**src/rtl/rx_control_module.sv**
```systemverilog
// UART receive frame controller: samples start, data, optional parity and stop
// bits on mid-bit strobes and delivers a byte with a done pulse and error flags.
module rx_control_module #(
    parameter bit PARITY_EN  = 1'b0,
    parameter bit PARITY_ODD = 1'b0
) (
    input  logic       CLK,
    input  logic       RSTn,
    input  logic       RX_En_Sig,
    input  logic       H_L_Sig,
    input  logic       RX_Pin_In,
    input  logic       BPS_CLK,
    output logic       Count_Sig,
    output logic [7:0] RX_Data,
    output logic       RX_Done_Sig,
    output logic [1:0] RX_Err_Sig
);

    localparam int unsigned DATA_W = 8;
    localparam int unsigned CNT_W  = 3;

    typedef enum logic [2:0] {
        ST_IDLE,
        ST_START,
        ST_DATA,
        ST_PARITY,
        ST_STOP,
        ST_DONE
    } state_t;

    state_t              state_q,   state_d;
    logic                count_q,   count_d;
    logic [DATA_W-1:0]   shift_q,   shift_d;
    logic [CNT_W-1:0]    bit_cnt_q, bit_cnt_d;
    logic                perr_q,    perr_d;
    logic [DATA_W-1:0]   data_q,    data_d;
    logic                done_q,    done_d;
    logic [1:0]          err_q,     err_d;

    // State and output registers
    always_ff @(posedge CLK or negedge RSTn) begin
        if (!RSTn) begin
            state_q   <= ST_IDLE;
            count_q   <= 1'b0;
            shift_q   <= '0;
            bit_cnt_q <= '0;
            perr_q    <= 1'b0;
            data_q    <= '0;
            done_q    <= 1'b0;
            err_q     <= 2'b00;
        end else begin
            state_q   <= state_d;
            count_q   <= count_d;
            shift_q   <= shift_d;
            bit_cnt_q <= bit_cnt_d;
            perr_q    <= perr_d;
            data_q    <= data_d;
            done_q    <= done_d;
            err_q     <= err_d;
        end
    end

    // Next-state and next-output logic; done and error flags are single-cycle
    always_comb begin
        state_d   = state_q;
        count_d   = count_q;
        shift_d   = shift_q;
        bit_cnt_d = bit_cnt_q;
        perr_d    = perr_q;
        data_d    = data_q;
        done_d    = 1'b0;
        err_d     = 2'b00;

        if (!RX_En_Sig) begin
            // Disabling the receiver abandons any frame in flight
            state_d = ST_IDLE;
            count_d = 1'b0;
        end else begin
            unique case (state_q)
                ST_IDLE: begin
                    if (H_L_Sig) begin
                        state_d   = ST_START;
                        count_d   = 1'b1;
                        perr_d    = 1'b0;
                        bit_cnt_d = '0;
                    end
                end
                ST_START: begin
                    if (BPS_CLK) begin
                        if (!RX_Pin_In) begin
                            state_d   = ST_DATA;
                            bit_cnt_d = '0;
                        end else begin
                            // Line back high at mid-start: treat as a glitch
                            state_d = ST_IDLE;
                            count_d = 1'b0;
                        end
                    end
                end
                ST_DATA: begin
                    if (BPS_CLK) begin
                        shift_d[bit_cnt_q] = RX_Pin_In;
                        bit_cnt_d          = bit_cnt_q + CNT_W'(1);
                        if (bit_cnt_q == CNT_W'(DATA_W - 1)) begin
                            state_d = PARITY_EN ? ST_PARITY : ST_STOP;
                        end
                    end
                end
                ST_PARITY: begin
                    if (BPS_CLK) begin
                        perr_d  = RX_Pin_In != ((^shift_q) ^ PARITY_ODD);
                        state_d = ST_STOP;
                    end
                end
                ST_STOP: begin
                    if (BPS_CLK) begin
                        state_d = ST_DONE;
                        count_d = 1'b0;
                        data_d  = shift_q;
                        done_d  = 1'b1;
                        err_d   = {perr_q & PARITY_EN, ~RX_Pin_In};
                    end
                end
                ST_DONE: begin
                    state_d = ST_IDLE;
                end
                default: begin
                    state_d = ST_IDLE;
                    count_d = 1'b0;
                end
            endcase
        end
    end

    assign Count_Sig   = count_q;
    assign RX_Data     = data_q;
    assign RX_Done_Sig = done_q;
    assign RX_Err_Sig  = err_q;

endmodule

```
**config.mk**
```make
export PLATFORM = asap7
export DESIGN_NAME = rx_control_module
export DESIGN_NICKNAME = d
export VERILOG_FILES = /design/src/rtl/rx_control_module.sv
export SDC_FILE = /design/constraint.sdc
export NUM_CORES = 1
export LEC_CHECK = 0
export ABC_AREA = 1
export BUFFER_PORTS_ARGS = -buffer_cell BUFx2_ASAP7_75t_R
export CORE_ASPECT_RATIO = 2
export CORE_MARGIN = 0.5
export CORE_UTILIZATION = 59
export CORNER = BC
export CTS_CLUSTER_SIZE = 40
export DETAILED_ROUTE_END_ITERATION = 7
export PLACE_DENSITY = 0.81
export SYNTH_ARGS = -nofsm -noshare
export SYNTH_HDL_FRONTEND = slang
export SYNTH_SLANG_ARGS = --single-unit
export TNS_END_PERCENT = 20
```
**constraint.sdc**
```tcl
# times in ps, capacitances in fF
create_clock -name CLK -period 200 [get_ports CLK]
set_clock_uncertainty 5 [all_clocks]
set_input_delay 20 -clock CLK [delete_from_list [all_inputs] [get_ports CLK]]
set_output_delay 20 -clock CLK [all_outputs]
set_load 1 [all_outputs]
```
Word level (Yosys, flattened, before mapping)
Cells that the tools add are included.

Input port bits: 6. Output and inout port bits: 12. Flip-flop bits (word level): 26.

Mux-type cells: 29. Magnitude comparators: 2. Equal/unequal tests: 18. Reductions and logical operators: 9. Bitwise operators: 1. $add $sub $neg: 1.

Operators by type and width (number): $mux W3 (11); $ne A3 B3 Y1 const B (7); $pmux W3 S5 (1); $mux W1 (12); $reduce_and A6 Y1 (2); $ne A2 B2 Y1 const B (5); $eq A3 B3 Y1 const B (3); $pmux W3 S3 (1); $bwmux W8 (1); $eq A3 B2 Y1 const B (2); $reduce_and A3 Y1 (2); $reduce_and A5 Y1 (1); $lt A3 B4 Y1 const B (1); $pmux W1 S4 (1); $add A3 B1 Y3 const B (1); $demux W1 S3 (1); $eq A3 B1 Y1 const B (1); $ge A3 B1 Y1 const B (1); $logic_not A3 Y1 (1); $reduce_bool A3 Y1 (1); $reduce_or A3 Y1 (1); $mux W2 (1); $logic_and A1 B1 Y1 (1); $not A1 Y1 (1).

Longest topological paths before layout
Gate-level depths: netlist of the first run.

Word-level depth: 5. Mapped depth: 9.

Worst setup path before layout of the first run
OpenSTA, ideal clock, no wires.

Path type: flip-flop to flip-flop. Start: reg bit_cnt_q[0]. End: reg state_q[0]. Cell stages (with the launch flop): 8. Data arrival time: 154.6 ps. Setup slack: 25.5 ps. Required time: 180.1 ps. Path through: DFFASRHQNx1 > INVx2 > NAND2x1 > NOR2x1 > NOR2x1 > NOR2x2 > NAND3x1 > NAND2x2.

Longest elaborated chain between the ends: 3.

RTL lines: start, declared (RTL line 34) `logic [CNT_W-1:0] bit_cnt_q, bit_cnt_d;`; start signal, assigned (RTL line 55) `bit_cnt_q <= bit_cnt_d;`; $eq A3 B3 Y1 (RTL line 104) `if (bit_cnt_q == CNT_W'(DATA_W - 1)) begin`; $ne A3 B3 Y1 (no source line); $reduce_and A6 Y1 (no source line); end signal, assigned (RTL line 52) `state_q <= state_d;`; end, declared (RTL line 31) `state_t state_q, state_d;`.

No other way between the ends. A chain may end at the register's enable or synchronous reset.

Final worst setup path of the first run
Start: reg state_q[1]. End: reg shift_q[3].

Longest elaborated chain between the ends: 2.

RTL lines: $eq A3 B2 Y1 (RTL line 79) `unique case (state_q)`; $reduce_and A3 Y1 (no source line); end signal, assigned (RTL line 54) `shift_q <= shift_d;`; end, declared (RTL line 33) `logic [DATA_W-1:0] shift_q, shift_d;`.

No other way between the ends.

==> qor.csv, run 1 <==
stage,metric,value,unit
global_routing,vias in the first global route,1452,
floorplanning,core area,42.1,um2
floorplanning,DIE AREA,58.0,um2
route,Avg WL per Cell,1.25,um
sta,Tightest Pin Transition,80.3,ps
power,Reg power frac,33.9,%
logic_synthesis,Synth top cells by count,"27 x NAND2x1, 25 x DFFASRHQNx1, 24 x INVx1, 21 x NOR2x1, 14 x OAI21x1",
route,DR pass1 iterations,3,
logic_synthesis,yosys warns,1,
global_routing,Global Route Usage Sum,8.79,%
worst_setup_path,kind of critical path,reg2reg,
worst_setup_path,crit end category,flip-flop,
outcome,outcome,"complete, no violations",
worst_setup_path,Crit path arrival time,208,ps
power,switching power,0.000337,W
hold_path,Hold Path Class,in2async,
place,pre-CTS setup slack,19.5,ps
layout,final core occ,70.3,%
global_routing,aggregate global routing overflow,0,
cts,CTS max path bufs,2,
logic_synthesis,Unique masters post-synth,29,
logic_synthesis,synthesized cell area,25.4,um2
cts,Worst-path clk slew,35,ps
power,Leakage Power,14.7,nW
cts,H-tree levels,1,
logic_synthesis,post-synth top area share,37.2,%
cts,root buffer cell,BUFx2,
floorplanning,die height,10.3,um
logic_synthesis,Syn Inst Count,182,
layout,ANT cells,0,
worst_setup_path,Worst Setup EP,shift_q[3],
logic_synthesis,top-count cell post-synth,NAND2x1,
worst_setup_path,FF-to-FF path depth,8,
cts,postcts setup bufs,0,
place,RePlAce Congestion,0.522,
flow_run,max_cap viols,0,
logic_synthesis,"Top FF cell, synth",DFFASRHQNx1,
floorplanning,chip width,5.64,um
sta,Fmax,5.35,GHz
power,Comb power frac,54.1,%
sta,unrepaired setup endpoints after global routing,no,
logic_synthesis,"top cells by area, synth","DFFASRHQNx1 37%, NAND2x1 9.3%, NOR2x1 7.2%",
layout,share of cells above drive strength 1,26.3,%
sta,Worst slew margin,74.9,%
floorplanning,Starting Density,60.4,%
sta,Max Slew Vio Count,0,
place,dpl hpwl,311,um
global_routing,largest net degree at the start of global routing,26,
route,Vias,1540,
logic_synthesis,ys async rst share,100,%
route,routed wire length,371,um
layout,filler cell count,221,
power,Design Power,0.000737,W
logic_synthesis,Synth area leader,DFFASRHQNx1,
worst_setup_path,CP startpoint,state_q[1],
power,Int Power,0.000400,W
cts,post_cts resized,0,
floorplanning,FP Rows,34,
sta,"Min Clock Period, post-route",187,ps
worst_setup_path,WP data required,221,ps
sta,final worst slack,13.0,ps
cts,total CTS buffers,3,
route,vias per cell,5.20,
layout,synth-to-layout area growth,16.5,%
power,worst vdd ir,10.6,mV
sta,# setup viols final,0,
logic_synthesis,Syn Area/Cell,0.140,um2
route,post-route ant nets,0,
power,Sw Share,45.7,%
layout,Final #Nets,235,
worst_setup_path,Worst R2R End,shift_q[3],
cts,clk sink count,25,
route,initial DRC count,13,
worst_setup_path,Max Fanout on Critical Path,7,
sta,Fin Hold WS,4.39,ps
floorplanning,I/O pin cnt,18,
sta,final setup TNS,0,ps
global_routing,first-pass GRT wire length,635,um
worst_setup_path,Startpoint Class,flip-flop,
cts,Clock Latency Late Sink,39,ps
power,Power Dens Cells,24900,mW/mm2
route,DRC viols,0,
logic_synthesis,"Seq/Total Area, Yosys",37.2,%
worst_setup_path,reg2reg start,state_q[1],
sta,crit share post-route,93.5,%
worst_setup_path,register-to-register setup slack,13,ps
sta,Fin. Hold Viols,0,
place,PortBufs,16,
logic_synthesis,Yosys reg bits,25,
power,Clk pwr share,12.0,%
cts,CTS tree,done,
-- flip-flops by register name, indices dropped and copies added, names as in the netlist --
name / cells
shift_q: 8
RX_Data: 8
bit_cnt_q: 3
state_q: 3
RX_Err_Sig: 1
Count_Sig: 1
RX_Done_Sig: 1
-- through the flow --
stage / cells / cell area, um2
after floorplan: 206 / 26.5
after global placement: 289 / 29.1
after detailed placement: 289 / 29.1
after CTS: 296 / 29.6
after global routing: 296 / 29.6
final: 296 / 29.6
-- cell usage in the layout (no fill, tap or decap) --
cell and count:
OAI21x1 14, AND2x2 3, AO21x1 12, NAND2x2 8, TIEHIx1 25, BUFx6f 1, OR4x1 6, DFFASRHQNx1 25
BUFx2 22, INVx2 3, NOR3x2 1, BUFx3 4, OA21x2 3, NAND3x1 6, AND3x1 2, AND2x4 1
NAND2x1 27, TIELOx1 1, NAND3x2 3, AOI21x1 4, NOR2x2 5, INVx4 1, INVx5 1, OR2x2 1
INVx1 24, INVx8 1, NOR2x1 21, INVx11 1, NOR3x1 1, INVx3 1
-- layer usage --
layer	wire length (um)	GRT usage, %	part of all wire (%)
M6	0	0	0
M7	0	0	0
M3	215	18.3	58
M4	19	0.714	5.1
M2	128	21.0	35
M5	8	2.94	2.2
-- what timing repair did --
item | 4_1_cts | 5_1_grt
endpoints found under the setup margin | 0 | 0
hold buffers | 3 | 0
hold endpoints to repair | 27 | 0
-- power by group through the flow --
stage	combinational (W)	sequential, W	clock (W)
after floorplan	0.000342	0.000258	0
after global placement	0.000396	0.000254	0
after detailed placement	0.000399	0.000255	0
after CTS	0.000402	0.000250	0.0000901
after global routing	0.000418	0.000252	0.0000937
final	0.000399	0.000250	0.0000886
-- how the worst min path moves through the flow --
stage	from	cells after the start	to
CTS	RSTn	3	RX_Data[4]
detailed placement	RSTn	1	RX_Data[4]
finish	RSTn	3	RX_Data[4]
global route	RSTn	3	RX_Data[4]
floorplan	RSTn	0	Count_Sig
global placement	RSTn	1	RX_Done_Sig
-- worst max-delay path: stages, from the launching register on --
cell	delay, ps
DFFASRHQNx1	44
BUFx3	26
INVx3	13
NAND2x2	15
NOR2x1	14
NAND2x1	19
NOR2x1	15
NOR2x1	9
AO21x1	12
-- cell type report --
class                   instances  area [um2]  share of cell area, %
multi-input cells             118        13.1                   44.3
flip-flops and latches         25        9.48                   32.0
well taps                      68        1.98                   6.69
repair buffers                 24        1.88                   6.35
inverters                      31        1.72                   5.80
tie cells                      26        1.14                   3.84
clock buffers                   3       0.219                  0.738
clock inverters                 1       0.102                  0.344
-- cells by family after synthesis --
kind of cell           Yosys count  share of synthesized area, %
other                            2                         0.344
DFF                             25                          37.2
AOI/OAI and AO/OA               33                          13.6
buffers and inverters           37                          10.8
and+or+nand+nor                 85                          38.0
Power figures use the tool's default switching activity.
==> run 2, diff against run 1 <==
--- a/config.mk
+++ b/config.mk
@@ -7,13 +7,16 @@
 export LEC_CHECK = 0
 export ABC_AREA = 1
 export BUFFER_PORTS_ARGS = -buffer_cell BUFx2_ASAP7_75t_R
+export CELL_PAD_IN_SITES_DETAIL_PLACEMENT = 0
+export CELL_PAD_IN_SITES_GLOBAL_PLACEMENT = 1
 export CORE_ASPECT_RATIO = 2
 export CORE_MARGIN = 0.5
-export CORE_UTILIZATION = 59
+export CORE_UTILIZATION = 48
 export CORNER = BC
 export CTS_CLUSTER_SIZE = 40
 export DETAILED_ROUTE_END_ITERATION = 7
-export PLACE_DENSITY = 0.81
+export PLACE_DENSITY_LB_ADDON = 0.1
+export RECOVER_POWER = 50
 export SYNTH_ARGS = -nofsm -noshare
 export SYNTH_HDL_FRONTEND = slang
 export SYNTH_SLANG_ARGS = --single-unit
==> run 2 against run 1 <==
  * Wire length increased by 13%
  * Cell count grew 2.0%
  * Worst hold slack improved by 2.2 ps
  * Register-to-register slack hardly changed
  * Sequential cell count is the same
  * Clock power shrank 6.9%
  * First-iteration DRC count rose to 3.2 times the previous value
  * Critical path depth stayed put
  * Global-route usage down 0.41 points
  * Critical endpoint is now Count_Sig
  * Highest routed layer unchanged
==> qor.csv, run 2 (synthesized netlist as in run 1, its figures left out) <==
stage,metric,value,unit
cts,post_cts resized,0,
sta,Max Slew Vio Count,0,
global_routing,largest net degree at the start of global routing,26,
worst_setup_path,CP startpoint,state_q[1],
sta,Tightest Pin Transition,83.5,ps
sta,Fin Hold WS,6.64,ps
worst_setup_path,CP cell instances,"BUFx3, NAND2x2, NOR2x1, NAND2x1, NAND2x1, NOR2x1, NAND3x1, NAND2x2",
power,switching power,0.000331,W
place,Placed Area,29.3,um2
place,dpl hpwl,346,um
power,Int Power,0.000402,W
layout,share of cells above drive strength 1,26.3,%
sta,# setup viols final,0,
layout,synth-to-layout area growth,17.1,%
worst_setup_path,reg2reg start,state_q[1],
cts,clk sink count,25,
route,Avg WL per Cell,1.38,um
cts,Worst-path clk slew,28,ps
sta,Fmax,5.32,GHz
power,Comb power frac,54.7,%
power,Reg power frac,34.1,%
cts,root buffer cell,BUFx2,
sta,final setup TNS,0,ps
place,RePlAce Congestion,0.535,
layout,filler cell count,309,
route,routed wire length,418,um
flow_run,max_cap viols,0,
sta,"Min Clock Period, post-route",188,ps
power,Leakage Power,14.7,nW
sta,Worst slew margin,73.9,%
route,DR pass1 iterations,2,
global_routing,first-pass GRT wire length,700,um
worst_setup_path,FF-to-FF path depth,8,
power,Sw Share,45.2,%
route,Vias,1531,
floorplanning,FP Rows,37,
outcome,outcome,"complete, no violations",
global_routing,vias in the first global route,1570,
route,post-route ant nets,0,
sta,crit share post-route,94.0,%
cts,total CTS buffers,3,
hold_path,Hold Path Class,in2async,
floorplanning,Starting Density,50.2,%
power,Power Dens Cells,24600,mW/mm2
floorplanning,I/O pin cnt,18,
worst_setup_path,kind of critical path,reg2reg,
route,initial DRC count,42,
place,PortBufs,16,
layout,final instance area,29.8,um2
route,DRC viols,0,
cts,Clock Latency Late Sink,37,ps
floorplanning,DIE AREA,69.4,um2
global_routing,aggregate global routing overflow,0,
worst_setup_path,register-to-register setup slack,12,ps
power,worst vdd ir,10.4,mV
worst_setup_path,CP Buf/Inv Count,1,
worst_setup_path,crit end category,flip-flop,
floorplanning,chip width,6.15,um
worst_setup_path,Startpoint Class,flip-flop,
sta,final worst slack,12.1,ps
cts,CTS tree,done,
floorplanning,core area,50.7,um2
floorplanning,die height,11.3,um
sta,unrepaired setup endpoints after global routing,no,
worst_setup_path,Worst R2R End,Count_Sig,
worst_setup_path,"slowest stage delay, CP",43,ps
route,vias per cell,5.07,
layout,"commonest cells after routing, fill and taps aside","27 x NAND2x1, 25 x DFFASRHQNx1, 25 x TIEHIx1, 24 x INVx1, 23 x BUFx2",
worst_setup_path,WP data required,221,ps
global_routing,Global Route Usage Sum,8.38,%
worst_setup_path,Max Fanout on Critical Path,7,
layout,ANT cells,0,
worst_setup_path,Crit path arrival time,209,ps
layout,Final #Nets,235,
worst_setup_path,"Slowest-stage cell, CP",DFFASRHQNx1,
cts,CTS max path bufs,2,
power,Clk pwr share,11.3,%
layout,"commonest non-fill, non-tap cell in the layout",NAND2x1,
cts,H-tree levels,1,
sta,Fin. Hold Viols,0,
worst_setup_path,CP top delay family,simple AND/OR/NAND/NOR gates,
place,pre-CTS setup slack,16.3,ps
==> run 2: timing repair <==
action	CTS	global route
setup endpoints to repair	0	0
setup buffers	0	0
hold buffers	3	0
hold endpoints to repair	27	0
==> run 2: power groups by stage <==
| stage | sequential (W) | combinational [W] | clock (W) |
|---|---|---|---|
| 2_1_floorplan | 0.000258 | 0.000342 | 0 |
| 3_3_place_gp | 0.000254 | 0.000399 | 0 |
| 3_5_place_dp | 0.000255 | 0.000401 | 0 |
| 4_1_cts | 0.000250 | 0.000404 | 0.0000840 |
| 5_1_grt | 0.000252 | 0.000421 | 0.0000888 |
| 6_report | 0.000250 | 0.000401 | 0.0000825 |
==> run 2: worst register-to-register path, stage by stage (launching register included) <==
cell	delay [ps]
DFFASRHQNx1	43
BUFx3	25
NAND2x2	25
NOR2x1	19
NAND2x1	19
NAND2x1	10
NOR2x1	10
NAND3x1	12
NAND2x2	10
==> run 2: worst max-delay path by stage <==
stage | slack (ps) | cells after the start | endpoint
after floorplan | 26 | 7 | state_q[0]
after global placement | 17 | 8 | Count_Sig
after detailed placement | 16 | 8 | Count_Sig
after CTS | 12 | 8 | shift_q[3]
after global routing | 5 | 7 | state_q[0]
final | 12 | 8 | Count_Sig
==> run 2: per-layer routing <==
metal	global-route usage [%]	vias up	wire, um
M7	0	-	0
M6	0	0	0
M5	3.11	0	14
M4	1.03	15	15
M3	20.7	41	259
M2	14.8	849	129
M1	-	626	-
==> run 2: final cells by class <==
class / count / area [um2] / area share, %
multi-input cells: 118 / 13.1 / 44.1
flip-flops and latches: 25 / 9.48 / 31.8
well taps: 74 / 2.16 / 7.24
repair buffers: 24 / 1.88 / 6.31
inverters: 31 / 1.72 / 5.78
tie cells: 26 / 1.14 / 3.82
clock buffers: 4 / 0.292 / 0.979
==> run 2: per-stage QoR <==
step | utilization [%] | total power (W) | instances
after floorplan | - | 0.000601 | 206
after global placement | 57.7 | 0.000653 | 295
after detailed placement | 57.7 | 0.000656 | 295
after CTS | 58.7 | 0.000738 | 302
after global routing | 58.7 | 0.000762 | 302
final | 58.7 | 0.000733 | 302
